==> config.mk <==
export PLATFORM = ihp-sg13g2
export DESIGN_NAME = stage_reg_pipe
export DESIGN_NICKNAME = d
export VERILOG_FILES = /design/src/rtl/stage_reg_pipe_pkg.sv /design/src/rtl/stage_reg_pipe_slot.sv /design/src/rtl/stage_reg_pipe.sv
export SDC_FILE = /design/constraint.sdc
export NUM_CORES = 1
export LEC_CHECK = 0
export BUFFER_PORTS_ARGS = -buffer_cell sg13g2_buf_2
export CELL_PAD_IN_SITES_DETAIL_PLACEMENT = 1
export CELL_PAD_IN_SITES_GLOBAL_PLACEMENT = 1
export CORE_UTILIZATION = 39
export CTS_BUF_LIST = sg13g2_buf_8 sg13g2_buf_16
export CTS_CLUSTER_DIAMETER = 100
export CTS_CLUSTER_SIZE = 7
export DETAILED_ROUTE_END_ITERATION = 7
export GPL_TIMING_DRIVEN = 0
export HOLD_SLACK_MARGIN = 0.05
export PLACE_DENSITY_LB_ADDON = 0.2
export SYNTH_ARGS = -nofsm -noshare
export SYNTH_HDL_FRONTEND = slang
export SYNTH_SLANG_ARGS = --single-unit
==> constraint.sdc <==
create_clock -name clk -period 1.1 [get_ports clk]
set_input_delay 0.22 -clock clk [delete_from_list [all_inputs] [get_ports clk]]
set_output_delay 0.22 -clock clk [all_outputs]
set_load 0.05 [all_outputs]
==> src/rtl/stage_reg_pipe_pkg.sv <==
// Shared types and widths for the stage_reg_pipe pipeline register.
// Occupancy states double as the occupancy count encoding.
package stage_reg_pipe_pkg;

  localparam int WORD        = 32;
  localparam int STAGE_WORDS = 5;
  localparam int STAGE_WIDTH = STAGE_WORDS * WORD;

  localparam int IF_ID_WIDTH  = 2 * WORD;
  localparam int ID_EX_WIDTH  = 5 * WORD;
  localparam int EX_MEM_WIDTH = 4 * WORD;
  localparam int MEM_WB_WIDTH = 3 * WORD;

  typedef enum logic [1:0] {
    EMPTY = 2'd0,
    ONE   = 2'd1,
    FULL  = 2'd2
  } occ_e;

endpackage

==> src/rtl/stage_reg_pipe_slot.sv <==
// One payload register plus valid bit; updates on the falling edge.
// Priority: reset > clear > bubble > load.
module stage_reg_slot
  import stage_reg_pipe_pkg::*;
#(
  parameter int WIDTH = STAGE_WIDTH
) (
  input  logic             clk,
  input  logic             rst_n,
  input  logic             load,
  input  logic             bubble,
  input  logic             clear,
  input  logic [WIDTH-1:0] d,
  output logic [WIDTH-1:0] q,
  output logic             valid
);

  logic [WIDTH-1:0] data_q;
  logic [WIDTH-1:0] data_d;
  logic             valid_q;
  logic             valid_d;

  always_comb begin
    data_d  = data_q;
    valid_d = valid_q;
    if (clear) begin
      data_d  = '0;
      valid_d = 1'b0;
    end else if (bubble) begin
      data_d  = d;
      valid_d = 1'b0;
    end else if (load) begin
      data_d  = d;
      valid_d = 1'b1;
    end
  end

  always_ff @(negedge clk) begin
    if (!rst_n) begin
      data_q  <= '0;
      valid_q <= 1'b0;
    end else begin
      data_q  <= data_d;
      valid_q <= valid_d;
    end
  end

  assign q     = data_q;
  assign valid = valid_q;

endmodule

==> src/rtl/stage_reg_pipe.sv <==
// Pipeline stage register with valid/ready, flush-to-bubble and
// optional skid slot (STAGE_REG_PIPE_SKID_EN); updates on falling edge.
module stage_reg_pipe
  import stage_reg_pipe_pkg::*;
#(
  parameter int               WIDTH     = STAGE_WIDTH,
  parameter logic [WIDTH-1:0] KEEP_MASK = '0
) (
  input  logic             clk,
  input  logic             rst_n,
  input  logic             flush,
  input  logic             in_valid,
  output logic             in_ready,
  input  logic [WIDTH-1:0] in_data,
  output logic             out_valid,
  input  logic             out_ready,
  output logic [WIDTH-1:0] out_data,
  output logic [1:0]       occupancy
);

  occ_e             state_q;
  occ_e             state_d;
  logic             accept;
  logic             issue;
  logic             m_load;
  logic             m_bub;
  logic [WIDTH-1:0] m_d;
  logic [WIDTH-1:0] main_data;
  logic             main_valid;

  assign out_valid = main_valid;
  assign out_data  = main_data;
  assign accept    = in_valid & in_ready;
  assign issue     = out_valid & out_ready;

  stage_reg_slot #(.WIDTH(WIDTH)) u_main (
    .clk   (clk),
    .rst_n (rst_n),
    .load  (m_load),
    .bubble(m_bub),
    .clear (1'b0),
    .d     (m_d),
    .q     (main_data),
    .valid (main_valid)
  );

`ifdef STAGE_REG_PIPE_SKID_EN
  logic             s_load;
  logic             s_clr;
  logic [WIDTH-1:0] skid_data;
  logic             skid_valid;
  logic             in_ready_q;
  logic             in_ready_d;

  stage_reg_slot #(.WIDTH(WIDTH)) u_skid (
    .clk   (clk),
    .rst_n (rst_n),
    .load  (s_load),
    .bubble(1'b0),
    .clear (s_clr),
    .d     (in_data),
    .q     (skid_data),
    .valid (skid_valid)
  );

  always_comb begin
    state_d = state_q;
    m_load  = 1'b0;
    m_bub   = 1'b0;
    m_d     = in_data;
    s_load  = 1'b0;
    s_clr   = 1'b0;
    if (flush) begin
      state_d = EMPTY;
      m_bub   = 1'b1;
      m_d     = in_data & KEEP_MASK;
      s_clr   = 1'b1;
    end else begin
      unique case (state_q)
        EMPTY: begin
          if (accept) begin
            m_load  = 1'b1;
            state_d = ONE;
          end
        end
        ONE: begin
          if (accept && issue) begin
            m_load = 1'b1;
          end else if (accept) begin
            s_load  = 1'b1;
            state_d = FULL;
          end else if (issue) begin
            // drained slot keeps its payload, only the valid drops
            m_bub   = 1'b1;
            m_d     = main_data;
            state_d = EMPTY;
          end
        end
        FULL: begin
          if (issue) begin
            m_load  = 1'b1;
            m_d     = skid_data;
            s_clr   = 1'b1;
            state_d = ONE;
          end
        end
        default: state_d = EMPTY;
      endcase
    end
    in_ready_d = (state_d != FULL);
  end

  always_ff @(negedge clk) begin
    if (!rst_n) begin
      state_q    <= EMPTY;
      in_ready_q <= 1'b1;
    end else begin
      state_q    <= state_d;
      in_ready_q <= in_ready_d;
    end
  end

  assign in_ready  = in_ready_q;
  assign occupancy = {1'b0, main_valid} + {1'b0, skid_valid};
`else
  assign in_ready = out_ready | ~out_valid;

  always_comb begin
    state_d = state_q;
    m_load  = 1'b0;
    m_bub   = 1'b0;
    m_d     = in_data;
    if (flush) begin
      state_d = EMPTY;
      m_bub   = 1'b1;
      m_d     = in_data & KEEP_MASK;
    end else if (accept) begin
      m_load  = 1'b1;
      state_d = ONE;
    end else if (issue) begin
      m_bub   = 1'b1;
      m_d     = main_data;
      state_d = EMPTY;
    end
  end

  always_ff @(negedge clk) begin
    if (!rst_n) begin
      state_q <= EMPTY;
    end else begin
      state_q <= state_d;
    end
  end

  assign occupancy = (state_q == ONE) ? 2'd1 : 2'd0;
`endif

endmodule

==> results of run 1 <==
through the flow:
step,total power [mW],util (%)
after floorplan,9.74,-
after global placement,10.2,52.5
after detailed placement,10.3,54.4
after CTS,18.0,74.7
after global routing,19.8,76.3
final,19.3,76.3
logic make-up (layout without fill, tap and decap cells):
| group | after synthesis | in the layout |
|---|---|---|
| AO/OA/AOI/OAI | 163 | 163 |
| other | 2 | 163 |
| AND/OR/NAND/NOR | 326 | 326 |
| buffers and inverters | 92 | 842 |
| flip-flops | 162 | 162 |
repair_timing:
action                                  4_1_cts  5_1_grt
setup buffers                               110       20
cloned                                        0        0
endpoints found under the setup margin      325      325
pin swaps                                    57       51
resized for setup                           622      105
path summary, 6_finish.rpt:
kind | cells after the start | slack [ps] | to
hold / removal | 2 | 310 | u_main.q[114]
hold reg to reg | 2 | 310 | u_main.q[114]
setup / recovery | 4 | -590 | in_ready
setup reg to reg | 9 | -150 | u_main.q[34]
routing by layer:
metal	vias to the layer above	share of wire [%]
Metal1	4480	-
Metal2	5604	51
Metal3	878	37
Metal4	25	12
Metal5	-	0.25
cell type report:
type                       instances  area, µm²  share of cell area, %
buffer                            88       1410                   5.49
clock buffer                      49       1500                   5.86
clock inverter                   164        893                   3.48
sequential                       162       8230                   32.1
timing repair buffer             541       7990                   31.1
tie                              163       1180                   4.61
multi-input combinational        489       4450                   17.3
worst reg2reg max path, stage by stage, from the launching register on:
cell and delay (ps):
dfrbpq_2 190, nand2b_2 90, buf_1 100, buf_8 80, and2_2 120, buf_16 90
buf_16 90, buf_8 90, buf_8 80, o21ai_1 160
synth_stat cells:
| master | instances |
|---|---|
| nand4_1 | 160 |
| inv_1 | 1 |
| dfrbpq_1 | 162 |
| buf_8 | 16 |
| tiehi | 1 |
| tielo | 1 |
| nand2b_1 | 2 |
| buf_16 | 2 |
| nand2_1 | 160 |
| nand2b_2 | 1 |
| a21oi_1 | 1 |
| and2_1 | 2 |
| buf_2 | 26 |
| buf_4 | 1 |
| buf_1 | 46 |
| o21ai_1 | 162 |
| nor2b_2 | 1 |
flip-flops by register name (all words and copies together) (netlist names):
register      cells
u_main.q        160
state_q           1
u_main.valid      1
power by group:
group          internal, mW  switching (mW)
clock                  4.81            3.96
sequential             8.26           0.124
combinational          1.00            1.15
==> results.py, run 1 <==
metrics = {
    "finish": {
        "num_antenna_cells": 0,
        "layout.nets": 1821,
        "fin_cells": 1656,
        "final_cell_mix": "buf_8, buf_2, inv_1",
        "final_cell_area_mm2": 0.0257,
        "area_delta_synth_final_pct": 90.7,
        "nFillCells": 2028,
        "layout-drive-gt1-share_pct": 41.5,
        "final_common_cell": "buf_8",
    },
    "critical_path": {
        "crit_slowest_cell": "dfrbpq_2",
        "path_cells": "nand2b_2, buf_16, buf_16, buf_16",
        "end_kind": "output port",
        "worstSetupStartpointType": "flop",
        "cp_top_family": "buffers and inverters",
        "required_ps": 880,
        "cp_num_buf_inv": 3,
        "crit_path_start": "u_main.valid",
        "worstReg2RegStart": "u_main.valid",
        "slowest_delay_ps": 190,
        "cpMostUsedCell": "buf_16",
        "critical_path_class": "reg -> out",
        "cp_data_arrival_time_ps": 1470,
        "cp_max_fo": 3,
    },
    "timing": {
        "layout_setup_ws_ps": -595,
        "fanout_violations": 1,
        "timing.hold.ws_ps": 311,
        "clock_skew_ps": 47.3,
        "final_max_slew_viol_count": 0,
        "slew-limit-headroom_pct": 91.1,
        "worst_pin_slew_ps": 224,
        "hold_violations": 0,
        "rsz0062_at_grt": "yes",
        "setup_tns_ps": -111220,
        "setup-violations-final": 325,
    },
    "power_and_ir_drop": {
        "vdd_drop_max_v": 0.0153,
        "p_leak_nw": 581,
        "pwr_density_cell_mw_per_mm2": 753,
    },
    "run": {
        "maxCapViolCount": 0,
    },
    "placement": {
        "hpwl_um": 34200,
        "io_buffers": 327,
        "placedInstanceArea_mm2": 0.0183,
        "post-place-ws_ps": -1270,
        "globalplace.congestion": 0.591,
        "placed_cells": 1321,
    },
    "drt": {
        "wirelength_um": 71700,
        "via_count": 11000,
        "wl_metal4_um": 8470,
        "vias_per_cell": 6.63,
        "ant_nets": 0,
        "routedWlPerCell_um": 43.3,
        "firstDrtPassIters": 5,
        "drc": 0,
        "drt_iter0_drc": 1098,
        "metal3WireLength_um": 26800,
        "routedLengthmetal2_um": 36200,
    },
    "floorplanning": {
        "io_pins": 329,
        "nWellTaps": 0,
        "die_w_um": 221,
        "die_h_um": 221,
        "core_mm2": 0.0336,
        "fp.dieArea_mm2": 0.0487,
        "initial_core_util_pct": 40.0,
        "rows": 48,
    },
    "logic_synthesis": {
        "ys_top_cells_by_area": "dfrbpq_1, nand4_1, o21ai_1",
        "syn-cell-area_mm2": 0.0135,
        "synth.top_cell.area_share_pct": 59.0,
        "synth-simple-area-share_pct": 22.0,
        "yosysWarnings": 1,
        "synth_cell_types": 17,
        "synthMuxAreaShare_pct": 0,
        "synth_comb_area_leader": "simple AND/OR/NAND/NOR gates",
        "postSynthCellCount": 745,
        "synth_area_per_cell_um2": 18.1,
        "yosysTopAreaCell": "dfrbpq_1",
        "synth_xor_area_share_pct": 0,
        "synth_compound_area_share_pct": 11.0,
        "ys_seq_elements": 162,
        "synth-seq-area-share_pct": 59.0,
    },
    "outcome": {
        "status": "finished with violations",
        "violations": "max-fanout violations, negative setup slack",
    },
    "global_route": {
        "grt_use_total_pct": 16.5,
        "use_metal3_pct": 22.4,
        "grt_use_metal2_pct": 44.8,
        "grtUsagemetal4_pct": 1.54,
        "antenna_found_initial": 0,
        "grt_pass1_wl_um": 88800,
        "overflow": 0,
        "grt_max_degree": 17,
        "grt_pass1_vias": 10300,
        "top_usage_layer": "Metal2",
    },
    "cts": {
        "cts_tree": "done",
        "ctsRootBufferMaster": "buf_8",
        "ctsHtreeMaxLevel": 5,
        "clockBufferDepth": 3,
        "clk_pin_slew_ps": 40,
        "cts_hold_buf": 0,
        "clk_latency_ps": 450,
        "cts.sinks": 162,
        "cts_buffers": 49,
    },
    "hold_path": {
        "hold_path_class": "reg -> reg",
        "worstHoldStart": "u_main.q[114]",
    },
}
Power figures use the tool's default switching activity.
==> inputs of run 2 (changes only) <==
Settings changed: CORE_ASPECT_RATIO set to 0.5.
==> run 2 against run 1 <==
The flow still finishes with violations (max-fanout violations, negative setup slack). Clock-buffer cell count is the same. Flip-flop and latch count is the same. Via count shrank 5.2%. Sequential share of layout area shrank 0.92 points. Cell area grew 2.9%. Largest cell class unchanged. Core utilization grew 2.1 points. Critical path depth is the same. Register-to-register slack lost 80 ps. Non-clock buffer count shrank 8. Worst setup slack lost 21 ps. Combinational power grew 6%.
==> results.py, run 2 (same netlist as run 1, synthesis figures left out) <==
metrics = {
    "cts": {
        "cts_tree": "done",
        "clk_pin_slew_ps": 40,
        "clockBufferDepth": 3,
        "cts_buffers": 49,
        "ctsHtreeMaxLevel": 5,
        "ctsRootBufferMaster": "buf_8",
        "cts_hold_buf": 0,
        "clk_latency_ps": 420,
        "cts.sinks": 162,
    },
    "hold_path": {
        "hold_path_class": "reg -> reg",
        "whs_endpoint": "u_main.q[6]",
        "hold_depth": 2,
        "worstHoldStart": "u_main.q[6]",
    },
    "floorplanning": {
        "initial_core_util_pct": 39.9,
        "io_pins": 329,
        "nWellTaps": 0,
        "rows": 34,
        "die_w_um": 298,
        "fp.dieArea_mm2": 0.0495,
        "die_h_um": 166,
        "core_mm2": 0.0337,
    },
    "power_and_ir_drop": {
        "pwr_density_cell_mw_per_mm2": 727,
        "vdd_drop_max_v": 0.0167,
        "p_leak_nw": 548,
    },
    "drt": {
        "ant_nets": 0,
        "routedLengthmetal2_um": 37700,
        "routedWlPerCell_um": 38.7,
        "drc": 0,
        "via_count": 10400,
        "drt_iter0_drc": 1011,
        "wl_metal4_um": 6020,
        "vias_per_cell": 6.32,
        "wirelength_um": 63700,
        "firstDrtPassIters": 6,
        "metal3WireLength_um": 19900,
    },
    "placement": {
        "placed_cells": 1321,
        "hpwl_um": 32700,
        "io_buffers": 327,
        "globalplace.congestion": 0.527,
        "post-place-ws_ps": -1250,
        "placedInstanceArea_mm2": 0.0183,
    },
    "global_route": {
        "grt_pass1_vias": 8576,
        "grt_pass1_wl_um": 66700,
        "grt_max_degree": 17,
        "antenna_found_initial": 0,
        "overflow": 0,
        "grt_use_total_pct": 11.5,
    },
    "finish": {
        "area_delta_synth_final_pct": 96.3,
        "final_cell_area_mm2": 0.0264,
        "layout-drive-gt1-share_pct": 42.2,
        "final_core_util_pct": 78.4,
        "fin_cells": 1648,
        "layout.nets": 1813,
        "nFillCells": 1997,
        "largest_reg_flops": 160,
        "final_common_cell": "buf_8",
        "final_cell_mix": "buf_8, buf_2, inv_1",
        "num_antenna_cells": 0,
    },
    "critical_path": {
        "critical_path_class": "reg -> out",
        "required_ps": 880,
        "r2r_slack_ps": -230,
        "end_kind": "output port",
        "cp_data_arrival_time_ps": 1500,
        "worstSetupStartpointType": "flop",
        "rr_worst_depth": 11,
        "crit_path_start": "u_main.valid",
        "worstReg2RegStart": "u_main.valid",
        "cp_max_fo": 3,
        "reg2reg_to": "u_main.q[86]",
    },
    "run": {
        "maxCapViolCount": 0,
    },
    "timing": {
        "final_max_slew_viol_count": 0,
        "worst_pin_slew_ps": 216,
        "setup_tns_ps": -121400,
        "slew-limit-headroom_pct": 91.4,
        "hold_violations": 0,
        "layout_setup_ws_ps": -615,
        "setup-violations-final": 325,
        "clock_skew_ps": 20.9,
        "rsz0062_at_grt": "yes",
        "fanout_violations": 1,
    },
    "outcome": {
        "status": "finished with violations",
        "violations": "max-fanout violations, negative setup slack",
    },
}
==> run 2: final cells by class <==
cell class	instances	area [µm²]	area share, %
clock buffers	49	1500	5.70
plain buffers	87	1500	5.67
flip-flops and latches	162	8230	31.2
tie cells	163	1180	4.48
repair buffers	534	8660	32.8
multi-input cells	489	4450	16.8
clock inverters	164	893	3.38
==> run 2: timing repair <==
action / 4_1_cts / 5_1_grt
pin swaps: 11 / 119
cloned: 0 / 0
hold endpoints to repair: 0 / 0
endpoints found under the setup margin: 325 / 325
setup buffers: 8 / 112
resized for setup: 211 / 554
==> run 2: worst max-delay path by stage <==
stage | slack (ps) | cells after the start | endpoint
final | -620 | 4 | in_ready
after global routing | -670 | 4 | in_ready
after global placement | -600 | 6 | u_main.q[87]
after detailed placement | -1250 | 10 | u_main.q[116]
after floorplan | -380 | 7 | u_main.q[100]
after CTS | -580 | 4 | in_ready
==> run 2: power breakdown <==
group / internal [mW] / switching (mW)
Clock: 4.81 / 3.75
Combinational: 1.16 / 1.11
Sequential: 8.27 / 0.118
==> run 2: per-layer routing <==
layer / vias up / part of all wire, % / GRT usage, %
Metal3: 652 / 31 / 13.5
Metal4: 4 / 9.4 / 0.0955
Metal1: 4467 / - / -
Metal2: 5294 / 59 / 34.9
Metal5: - / 0.063 / 0
==> run 2: through the flow <==
step                      power, mW  hold slack (ps)
after detailed placement       10.3              278
after floorplan                9.74              362
after CTS                      17.6              293
after global placement         10.2              273
after global routing           19.8              330
final                          19.2              317
==> run 2: critical path: stages, from the launching register on <==
cell      delay, ps
dfrbpq_2        200
nand2b_2         90
buf_16          100
buf_16           70
buf_16           70
==> inputs of run 3 (changes only) <==
Settings changed: BUFFER_PORTS_ARGS -buffer_cell sg13g2_buf_2 to -buffer_cell sg13g2_buf_4.
==> run 3 against run 2 <==
The flow still finishes with violations (max-fanout violations, negative setup slack). Combinational power decreased by 11%. First-iteration DRC count shrank 11%. Die area is the same. Clock power shrank 0.5%. Global-route usage increased by 0.84 points. Sequential share of layout area up 0.96 points. Worst hold slack got worse by 6.6 ps. Sequential power barely moved. Critical path depth unchanged. Cell area decreased by 3.0%. Clock-buffer cell count is the same. Critical path type unchanged. Critical endpoint unchanged.
==> results.py, run 3 (same netlist as run 1, synthesis figures left out) <==
metrics = {
    "timing": {
        "setup-violations-final": 325,
        "hold_violations": 0,
        "clock_skew_ps": 40.5,
        "timing.hold.ws_ps": 311,
        "fanout_violations": 1,
        "worst_pin_slew_ps": 221,
        "slew-limit-headroom_pct": 91.2,
        "layout_setup_ws_ps": -603,
        "final_max_slew_viol_count": 0,
        "rsz0062_at_grt": "yes",
    },
    "cts": {
        "clockBufferDepth": 3,
        "clk_pin_slew_ps": 30,
        "cts_buffers": 49,
        "cts.sinks": 162,
        "cts_hold_buf": 0,
        "ctsRootBufferMaster": "buf_8",
        "clk_latency_ps": 430,
        "ctsHtreeMaxLevel": 5,
        "cts_tree": "done",
    },
    "critical_path": {
        "rr_worst_depth": 9,
        "worstSetupStartpointType": "flop",
        "required_ps": 880,
        "cp_data_arrival_time_ps": 1480,
        "cp_max_fo": 2,
        "critical_path_class": "reg -> out",
        "end_kind": "output port",
    },
    "floorplanning": {
        "fp.dieArea_mm2": 0.0495,
        "nWellTaps": 0,
        "die_w_um": 298,
        "rows": 34,
        "initial_core_util_pct": 39.9,
        "io_pins": 329,
        "core_mm2": 0.0337,
        "die_h_um": 166,
    },
    "finish": {
        "final_cell_area_mm2": 0.0256,
        "fin_cells": 1636,
        "num_antenna_cells": 0,
        "final_common_cell": "buf_8",
        "final_core_util_pct": 76.1,
        "layout.nets": 1801,
        "area_delta_synth_final_pct": 90.4,
        "layout-drive-gt1-share_pct": 39.8,
        "largest_reg_flops": 160,
        "final_cell_mix": "buf_8, buf_4, buf_1",
    },
    "power_and_ir_drop": {
        "p_leak_nw": 582,
        "vdd_drop_max_v": 0.0117,
        "pwr_density_cell_mw_per_mm2": 739,
    },
    "placement": {
        "placedInstanceArea_mm2": 0.0201,
        "hpwl_um": 34600,
        "globalplace.congestion": 0.532,
        "io_buffers": 327,
        "placed_cells": 1321,
        "post-place-ws_ps": -1310,
    },
    "drt": {
        "firstDrtPassIters": 5,
        "wl_metal4_um": 5900,
        "via_count": 10200,
        "metal3WireLength_um": 18800,
        "drt_iter0_drc": 901,
        "vias_per_cell": 6.25,
        "wirelength_um": 61700,
        "routedLengthmetal2_um": 37000,
        "routedWlPerCell_um": 37.7,
        "ant_nets": 0,
        "drc": 0,
    },
    "run": {
        "maxCapViolCount": 0,
    },
    "global_route": {
        "grt_use_total_pct": 12.4,
        "overflow": 0,
        "grt_max_degree": 17,
        "grt_pass1_wl_um": 70800,
        "grt_pass1_vias": 8823,
        "antenna_found_initial": 0,
    },
    "hold_path": {
        "hold_path_class": "reg -> reg",
        "hold_depth": 2,
    },
    "outcome": {
        "violations": "max-fanout violations, negative setup slack",
        "status": "finished with violations",
    },
}
## run 3: cell count changes in the layout (fill, tap and decap cells not counted)
| cell | delta |
|---|---|
| buf_4 | +178 |
| buf_2 | -169 |
| buf_16 | -37 |
| buf_1 | +33 |
| buf_8 | -17 |
## run 3: timing repair
action / 4_1_cts / 5_1_grt
endpoints found under the setup margin: 325 / 325
resized for setup: 133 / 325
setup buffers: 6 / 99
pin swaps: 14 / 34
## run 3: through the flow
stage / total power, mW / setup TNS [ps]
finish: 18.9 / -126890
CTS: 17.8 / -128090
global route: 19.6 / -138750
global placement: 10.4 / -87450
floorplan: 9.74 / -58780
detailed placement: 10.6 / -169800
## run 3: layout make-up
class	instances	area, µm²
Sequential cell	162	8230
Buffer	90	1220
Clock inverter	164	893
Tie cell	163	1180
Fill cell	2058	8060
Timing Repair Buffer	519	8150
Multi-Input combinational cell	489	4450
Clock buffer	49	1500
## run 3: critical path, stage by stage (launching register included)
cell,delay (ps)
dfrbpq_2,190
nand2b_2,100
buf_16,100
buf_16,70
buf_16,70
## run 3: metal layers
metal | share of wire (%) | up-vias | GRT usage [%]
Metal5 | 0.024 | - | 0
Metal4 | 9.6 | 6 | 0.382
Metal3 | 30 | 604 | 14.1
Metal2 | 60 | 5178 | 37.7
Metal1 | - | 4442 | -
## run 3: final timing paths
check	startpoint	end	slack [ps]
max	u_main.valid	in_ready	-600
min	u_main.q[75]	u_main.q[75]	310
max reg2reg	u_main.valid	u_main.q[100]	-240
min reg2reg	u_main.q[75]	u_main.q[75]	310
## run 3: power by group
group          internal (mW)  total [mW]  switching [mW]
clock                   4.80        8.52            3.72
sequential              8.27        8.38           0.113
combinational          0.985        2.03            1.05
